<file path="config.mk">
export PLATFORM = asap7
export DESIGN_NAME = counter_updn
export DESIGN_NICKNAME = d
export VERILOG_FILES = /design/src/rtl/counter_updn.sv
export SDC_FILE = /design/constraint.sdc
export NUM_CORES = 1
export LEC_CHECK = 0
export BUFFER_PORTS_ARGS = -buffer_cell BUFx4_ASAP7_75t_R
export CAP_MARGIN = 20
export CORE_AREA = 1 1 5.1 5.3
export CORNER = TC
export CTS_BUF_LIST = BUFx8_ASAP7_75t_R
export CTS_CLUSTER_DIAMETER = 15
export DETAILED_ROUTE_END_ITERATION = 7
export DIE_AREA = 0 0 6.1 6.3
export SETUP_SLACK_MARGIN = 2.0
export SLEW_MARGIN = 0
export SYNTH_ARGS = -nofsm -noshare
export SYNTH_HDL_FRONTEND = slang
export SYNTH_SLANG_ARGS = --single-unit
</file>
<file path="constraint.sdc">
# times in ps, capacitances in fF
create_clock -name clk -period 590 [get_ports clk]
set_input_delay 29.5 -clock clk [delete_from_list [all_inputs] [get_ports clk]]
set_output_delay 29.5 -clock clk [all_outputs]
set_load 5 [all_outputs]
</file>
<file path="src/rtl/counter_updn.sv">
// counter_updn: parametrised up/down counter with clear, clamped load, wrap/saturate,
// registered terminal-count pulse and sticky overflow flag.
module counter_updn #(
    parameter int               WIDTH    = 4,
    parameter logic [WIDTH-1:0] MAX      = {WIDTH{1'b1}},
    parameter bit               SATURATE = 1'b0
) (
    input  logic             clk,
    input  logic             rstn,
    input  logic             clr,
    input  logic             load,
    input  logic [WIDTH-1:0] load_val,
    input  logic             inc,
    input  logic             dec,
    input  logic             ovf_clr,
    output logic [WIDTH-1:0] cnt,
    output logic             tc,
    output logic             ovf
);

    logic [WIDTH-1:0] cnt_q, cnt_d;
    logic             tc_q, tc_d;
    logic             ovf_q, ovf_d;
    logic             up, dn, lim;
    logic [WIDTH:0]   step_x;

    always_comb begin
        up     = inc & ~dec;
        dn     = dec & ~inc;
        step_x = up ? {1'b0, cnt_q} + 1'b1 : {1'b0, cnt_q} - 1'b1;
        // The extra bit catches both crossings: above MAX going up, borrow out of 0 going down
        lim    = ~clr & ~load & ((up & (step_x > {1'b0, MAX})) | (dn & step_x[WIDTH]));
        cnt_d  = clr ? '0
               : load ? ((load_val > MAX) ? MAX : load_val)
               : lim ? (SATURATE ? cnt_q : (up ? '0 : MAX))
               : (up | dn) ? step_x[WIDTH-1:0]
               : cnt_q;
        tc_d   = lim;
        ovf_d  = lim | (ovf_q & ~ovf_clr);
    end

    always_ff @(posedge clk or negedge rstn) begin
        if (!rstn) begin
            cnt_q <= '0;
            tc_q  <= 1'b0;
            ovf_q <= 1'b0;
        end else begin
            cnt_q <= cnt_d;
            tc_q  <= tc_d;
            ovf_q <= ovf_d;
        end
    end

    assign cnt = cnt_q;
    assign tc  = tc_q;
    assign ovf = ovf_q;

endmodule

</file>
==> flow_summary.ini, run 1 <==
[status]
status = finished, final reports clean

[route]
drtPass1Iterations = 2
viasPerCell = 4.85
wl_m3_um = 55
num_vias = 500
ant_nets = 0
routed_wl_um = 120
wl_m4_um = 12
remaining_drc_errors = 0
wire_per_inst_um = 1.17
drtIter0Drc = 8
m2_length_um = 45

[sta]
hold_viol_final = 0
whs_ps = 1.31
max_freq_mhz = 3970
period_share_pct = 42.7
finalSetupTns_ps = 0
slew_violations = 0
post-route-min-period_ps = 252
setup_viol = 0
relSlewSlack_pct = 83.8
rsz0062_at_grt = no
clock-skew-final_ps = 0.811
tightest_slew_ps = 51.7

[setup_path]
critPathLaunch = cnt[0]
critPathMaxFanout = 3
cp_data_arrival_time_ps = 276
required_ps = 614
critPathCaptureType = register
crit_type = reg2reg
cp-start-kind = register
rr_startpoint = cnt[0]

[die]
std_cell_rows = 15
die_area_um2 = 38.4
top_level_ports = 17
die_w_um = 6.10
core-area_um2 = 16.4
fp.dieH_um = 6.30
initial_utilization_pct = 37.0

[clock_tree]
cts-root-buf = BUFx8
insertion_delay_ps = 41
cts_setup_buffers = 0
cts_tree = built
clk_pin_slew_ps = 10
clock-sinks = 6
h-tree-depth = 1
cts_resized = 0
clock_path_buffers = 2
postCtsHoldBufs = 1
cts_buffers = 3

[logic_synthesis]
syn_inst = 48
synth_comb_area_leader = simple AND/OR/NAND/NOR gates
synthSimpleGateAreaFrac_pct = 23.6
ys_seq_area_share_pct = 37.5
synthAdderAreaFrac_pct = 3.37
synth.most_common_cell = INVx1
synth_seq_cells = 6
syn_area_um2 = 6.07
synth_compound_area_share_pct = 17.1
ys.flop_type = DFFASRHQNx1
ys_types = 18
async_reset_ff_share_pct = 100
synth_top_area_share_pct = 37.5
synth_area_leader_cell = DFFASRHQNx1
synthTopCellsByCount = 8 x INVx1, 6 x DFFASRHQNx1, 5 x NAND2x1, 4 x AO21x1
synthTopCellsByArea = DFFASRHQNx1 37%, XNOR2x2 7.9%, NAND2x1 7.2%
ys_warn_count = 1
syn_area_per_cell_um2 = 0.126
synth_xor_area_share_pct = 7.93

[power_and_ir_drop]
power.leakage_nw = 6.86
power_density_nw_per_um2 = 4980
ir_worst_vdd_v = 0.00106

[cells_and_area]
diodes = 0
n_fill_cell = 105
syn_to_final_growth_pct = 54.8
utilization_pct = 57.2
fin_nets = 87
final_area_um2 = 9.39
layoutNonFillerInstCount = 103
drive_gt1_share_pct = 43.8

[placed_design]
dp.cells = 99
placed_area_um2 = 8.79
place.gp.congestion = 0.471
io_buffers = 16
dp_hpwl_um = 101

[global_routing]
overflow = 0
grt_pass1_vias = 489
grt_pass1_wl_um = 204
grt_usage_pct = 4.35
grt_start_max_net_pins = 7

[job]
drv_cap = 0

[min_path]
worst_hold_path_type = in2async
-- critical path, stage by stage, from the launching register on --
cell and delay (ps):
DFFASRHQNx1 67, INVx2 18, FAx1 33, INVx1 18, AO21x1 24, AO21x1 22, XNOR2x2 29, OA211x2 25
-- power by group --
group,internal [mW],switching (mW)
logic,0.00727,0.00726
registers,0.00932,0.000887
clock network,0.0171,0.00493
total,0.0337,0.0131
-- cell families after synthesis --
group,count (synthesis)
buffers and inverters,12
adders and majority gates,1
AOI/OAI and AO/OA,10
other,1
xor gates and xnor gates,3
DFF,6
and+or+nand+nor,15
-- final timing paths --
| kind | to | slack [ps] | depth (start not counted) |
|---|---|---|---|
| max in group asynchronous | cnt[1] | 575 | 2 |
| worst max register to register | cnt[2] | 338 | 7 |
| worst max-delay path | cnt[2] | 338 | 7 |
| min in group clk | cnt[3] | 6 | 2 |
| worst min-delay path | tc | 1 | 2 |
| worst min register to register | ovf | 70 | 2 |
-- sequential cells by signal (all words and copies together), names as in the netlist --
signal,cells
cnt,4
ovf,1
tc,1
-- stage by stage --
step / setup WS (ps) / power (mW)
after floorplan: 335 / 0.0199
after global placement: 341 / 0.0249
after detailed placement: 338 / 0.0249
after CTS: 338 / 0.0471
after global routing: 327 / 0.0482
final: 338 / 0.0468
-- per-layer routing --
layer	share of wire [%]	global-route usage, %	up-vias
M7	0	0	-
M6	0	0	0
M5	5.8	2.94	0
M4	10	2.64	10
M3	46	7.57	21
M2	38	8.56	267
M1	-	-	202
-- cell type report --
class | count | area (um2) | share of cell area (%)
clock buffer | 3 | 0.525 | 5.59
inverter | 12 | 0.598 | 6.37
multi-input combinational | 29 | 3.15 | 33.5
sequential | 6 | 2.27 | 24.2
tap | 30 | 0.875 | 9.32
tie | 6 | 0.262 | 2.80
timing repair buffer | 17 | 1.71 | 18.2
-- placed cells by master, fill, tap and decap left out --
cell type,n
NAND2x1,5
NOR2x1,1
DFFASRHQNx1,6
AND5x1,2
BUFx2,1
AO21x1,4
AOI21x1,2
BUFx4,16
TIEHIx1,6
INVx2,3
OR3x1,2
OR5x1,2
BUFx8,3
OA21x2,1
OR2x2,1
XNOR2x2,3
INVx1,8
INVx3,1
FAx1,1
AND3x1,2
OA211x2,3
Power figures use the tool's default switching activity.
==> run 2: changes to the inputs <==
- ABC_AREA: default -> 1
- PLACE_DENSITY: default -> 0.69
- clock period: 590 -> 250 ps (I/O delays scaled with it)
==> flow_summary.ini, run 2 <==
[status]
status = finished, final reports clean

[global_routing]
use_m4_pct = 2.98
grt_pass1_wl_um = 231
use_m2_pct = 9.82
grt_usage_pct = 4.89
overflow = 0
grt_start_max_net_pins = 7
gr-usage-m3_pct = 9.03
busiest_layer = M2
grt_pass1_vias = 577

[setup_path]
required_ps = 272
cp_data_arrival_time_ps = 242
critPathMaxFanout = 3
worst_r2r_path_depth = 6
cp-start-kind = register
cp.depth = 6
worst-path-buf-inv = 1
rr_endpoint = cnt[2]
worst_path_max_delay_cell = DFFASRHQNx1
rr_startpoint = cnt[0]
crit_type = reg2reg
rrSetupSlack_ps = 30
crit_path_max_incr_delay_ps = 63
critPathCaptureType = register
worstPathCellList = INVx2 -> FAx1 -> XOR2x2 -> AO21x1 -> AOI21x1 -> OAI21x1
crit_family = flip-flops

[min_path]
worst_hold_path_type = in2reg
hp-start = ovf_clr
worstHoldPathCells = 3
whs_endpoint = ovf

[route]
wl_m4_um = 16
m2_length_um = 44
wl_m3_um = 59
remaining_drc_errors = 0
drtPass1Iterations = 2
viasPerCell = 4.79
routed_wl_um = 130
wire_per_inst_um = 1.12
num_vias = 556
drtIter0Drc = 1
ant_nets = 0

[cells_and_area]
largest_register_ffs = 4
syn_to_final_growth_pct = 52.1
drive_gt1_share_pct = 40.7
final_area_um2 = 10.7
n_fill_cell = 101
fin_nets = 100
final_cell_mix = 16 x BUFx4, 10 x INVx1, 7 x NOR2x1, 7 x OAI21x1
diodes = 0
layoutNonFillerInstCount = 116
utilization_pct = 65.4
layout_commonest_cell = BUFx4

[power_and_ir_drop]
power_density_nw_per_um2 = 11300
power_uw = 122
ir_worst_vdd_v = 0.00570
power.leakage_nw = 7.75

[clock_tree]
clock_path_buffers = 2
clk_pin_slew_ps = 9
cts_resized = 0
cts_tree = built
cts-root-buf = BUFx8
clock-sinks = 6
cts_setup_buffers = 0
insertion_delay_ps = 41
cts_buffers = 3
h-tree-depth = 1

[placed_design]
pre_cts_slack_ps = 26.4
place.gp.congestion = 0.478
io_buffers = 16
dp_hpwl_um = 115
dp.cells = 110
placed_area_um2 = 9.99

[logic_synthesis]
syn_inst = 57
synth_area_leader_cell = DFFASRHQNx1
synth_top_area_share_pct = 32.2
synth.most_common_cell = INVx1
ys_types = 20
syn_area_per_cell_um2 = 0.124
ys_warn_count = 1
synth_seq_cells = 6
async_reset_ff_share_pct = 100
synthTopCellsByCount = 12 x INVx1, 7 x NOR2x1, 7 x OAI21x1, 6 x DFFASRHQNx1, 4 x NAND2x1
syn_area_um2 = 7.06
ys_seq_area_share_pct = 32.2
synthTopCellsByArea = DFFASRHQNx1 32%, OAI21x1 12%, NOR2x1 8.7%
ys.flop_type = DFFASRHQNx1

[sta]
relSlewSlack_pct = 81.2
rsz0062_at_grt = no
finalSetupTns_ps = 0
clock-skew-final_ps = 0.499
hold_viol_final = 0
whs_ps = 3.02
tightest_slew_ps = 60.3
max_freq_mhz = 4540
post-route-min-period_ps = 220
setup_slack_ps = 29.8
setup_viol = 0
period_share_pct = 88.1
slew_violations = 0

[die]
initial_utilization_pct = 43.0
fp.dieH_um = 6.30
die_area_um2 = 38.4
std_cell_rows = 15
core-area_um2 = 16.4
top_level_ports = 17
die_w_um = 6.10

[job]
drv_cap = 0
[run 2: cell types whose count changed in the layout (fill, tap and decap cells not counted), moves of 3 or more]
cell,before,now
OA211x2,3,0
NOR2x1,1,7
OAI21x1,0,7
XNOR2x2,3,0
[run 2: worst max-delay path by stage]
stage / startpoint / to / slack (ps)
3_5_place_dp: cnt[1] / cnt[2] / 26
2_1_floorplan: cnt[0] / cnt[2] / 2
5_1_grt: cnt[1] / cnt[2] / 22
3_3_place_gp: cnt[1] / cnt[2] / 29
4_1_cts: cnt[1] / cnt[2] / 29
6_report: cnt[0] / cnt[2] / 30
[run 2: logic make-up (layout without fill, tap and decap cells)]
kind of cell | Yosys count | in the layout | share of synthesized area (%)
xor+xnor | 2 | 2 | 4.75
other cells | 1 | 6 | 0.620
fa+ha+maj | 1 | 1 | 2.89
simple gates | 19 | 19 | 27.5
compound gates | 14 | 14 | 22.7
buf+inv | 14 | 38 | 9.30
flops | 6 | 6 | 32.2
[run 2: area by class of cell]
| class | instances | area (um2) | area share (%) |
|---|---|---|---|
| Sequential cell | 6 | 2.27 | 21.2 |
| Clock buffer | 3 | 0.525 | 4.89 |
| Timing Repair Buffer | 21 | 2.03 | 18.9 |
| Tap cell | 30 | 0.875 | 8.15 |
| Multi-Input combinational cell | 36 | 4.08 | 38.0 |
| Inverter | 14 | 0.685 | 6.39 |
| Tie cell | 6 | 0.262 | 2.45 |
[run 2: metal layers]
metal  up-vias  part of all wire (%)
M7           -                     0
M6           0                     0
M5           0                   6.9
M4           9                    12
M3          32                    45
M2         289                    34
M1         226                     -
[run 2: tightest hold or removal path, delay by kind of cell]
family	cells	cell delay, ps
AOI/OAI and AO/OA	1	9
buffers and inverters	2	34
[run 2: timing repair]
item                                   4_1_cts  5_1_grt
setup endpoints to repair                    0        0
endpoints found under the hold margin        7        0
hold buffers                                 3        0
[run 2: power by group]
| part | internal (mW) | switching, mW | leakage [nW] |
|---|---|---|---|
| logic | 0.0205 | 0.0247 | 6.10 |
| registers | 0.0228 | 0.00252 | 0.934 |
| clock network | 0.0404 | 0.0108 | 0.716 |
==> run 3: changes to the inputs <==
- CORE_AREA: 1 1 5.1 5.3 -> default
- CORE_UTILIZATION: default -> 40
- DIE_AREA: 0 0 6.1 6.3 -> default
- PLACE_DENSITY: 0.69 -> 0.66
==> flow_summary.ini, run 3 (synthesis gave the netlist of run 2 again) <==
[clock_tree]
cts_buffers = 3
insertion_delay_ps = 41
cts_resized = 0
cts-root-buf = BUFx8
clock_path_buffers = 2
cts_setup_buffers = 0
postCtsHoldBufs = 3
cts_tree = built
h-tree-depth = 1
clk_pin_slew_ps = 9
clock-sinks = 6

[job]
drv_cap = 0

[cells_and_area]
multi_input_area_um2 = 4.08
seq_area_um2 = 2.27
drive_gt1_share_pct = 40.7
n_fill_cell = 104
final_cell_mix = 16 x BUFx4, 10 x INVx1, 7 x NOR2x1, 7 x OAI21x1
syn_to_final_growth_pct = 52.1
final_area_um2 = 10.7
fin_nets = 100
diodes = 0
largest_register_ffs = 4
layout_commonest_cell = BUFx4

[route]
num_vias = 549
ant_nets = 0
wire_per_inst_um = 1.09
viasPerCell = 4.73
m2_length_um = 44
wl_m3_um = 57
remaining_drc_errors = 0
wl_m4_um = 13
drtIter0Drc = 0
routed_wl_um = 126
drtPass1Iterations = 1

[setup_path]
worstPathCellList = INVx2 -> FAx1 -> XOR2x2 -> AO21x1 -> AOI21x1 -> OAI21x1
rr_endpoint = cnt[2]
required_ps = 272
worst-path-buf-inv = 1
crit_family = flip-flops
crit_path_max_incr_delay_ps = 63
critPathCaptureType = register
cp-start-kind = register
critPathMaxFanout = 3
cp_data_arrival_time_ps = 242
crit_type = reg2reg
rr_startpoint = cnt[0]
worst_path_max_delay_cell = DFFASRHQNx1
worst_r2r_path_depth = 6
rrSetupSlack_ps = 30

[global_routing]
grt_usage_pct = 5.07
grt_pass1_wl_um = 229
grt_start_max_net_pins = 7
grt_pass1_vias = 589
overflow = 0

[sta]
max_freq_mhz = 4550
tightest_slew_ps = 59.8
relSlewSlack_pct = 81.3
clock-skew-final_ps = 0.622
post-route-min-period_ps = 220
whs_ps = 2.96
period_share_pct = 87.8
slew_violations = 0
setup_viol = 0
rsz0062_at_grt = no
finalSetupTns_ps = 0
hold_viol_final = 0

[die]
fp.dieH_um = 6.20
initial_utilization_pct = 41.9
die_w_um = 6.20
top_level_ports = 17
std_cell_rows = 15
core-area_um2 = 16.8
die_area_um2 = 38.4

[placed_design]
io_buffers = 16
place.gp.congestion = 0.487
placed_area_um2 = 9.99
dp_hpwl_um = 114

[power_and_ir_drop]
power.leakage_nw = 7.75
ir_worst_vdd_v = 0.00564
power_density_nw_per_um2 = 11400
power_uw = 122

[min_path]
worstHoldPathCells = 3
worst_hold_path_type = in2reg
hp-start = ovf_clr
whs_endpoint = ovf

[status]
status = finished, final reports clean
-- run 3: cell counts in the layout (fill, tap and decap cells not counted) --
No cell type changed its count.
-- run 3: layout make-up --
type / instances / share of cell area (%)
timing repair buffer: 21 / 18.9
inverter: 14 / 6.39
clock buffer: 3 / 4.89
sequential: 6 / 21.2
tap: 30 / 8.15
tie: 6 / 2.45
multi-input combinational: 36 / 38.0
-- run 3: worst max path at each step --
stage / startpoint / to / slack [ps] / depth (start not counted)
floorplan: cnt[0] / cnt[2] / 2 / 6
global placement: cnt[1] / cnt[2] / 29 / 6
detailed placement: cnt[1] / cnt[2] / 27 / 6
CTS: cnt[1] / cnt[2] / 30 / 6
global route: cnt[1] / cnt[2] / 20 / 6
finish: cnt[0] / cnt[2] / 30 / 6
-- run 3: where the power goes --
part,switching [mW],internal (mW)
logic,0.0247,0.0205
clock network,0.0111,0.0404
registers,0.00249,0.0228
total,0.0383,0.0837
-- run 3: stage by stage --
| step | util, % | worst slack (ps) | std cells |
|---|---|---|---|
| floorplan | - | 2.37 | 62 |
| global placement | 59.3 | 29.1 | 110 |
| detailed placement | 59.3 | 26.9 | 110 |
| CTS | 63.7 | 30.0 | 116 |
| global route | 63.7 | 19.9 | 116 |
| finish | 63.7 | 30.4 | 116 |
-- run 3: worst register-to-register path: cells and delay by family, from the launching register on --
family	cells	stage delay [ps]
flops	1	63
compound gates	3	46
xor+xnor	1	43
fa+ha+maj	1	29
buf+inv	1	19
-- run 3: routing by layer --
layer / vias to the layer above / global-route usage [%] / part of all wire, %
M7: - / 0 / 0
M2: 284 / 9.99 / 35
M4: 12 / 3.28 / 10
M3: 27 / 9.28 / 45
M6: 0 / 0 / 0
M1: 226 / - / -
M5: 0 / 2.64 / 8.7
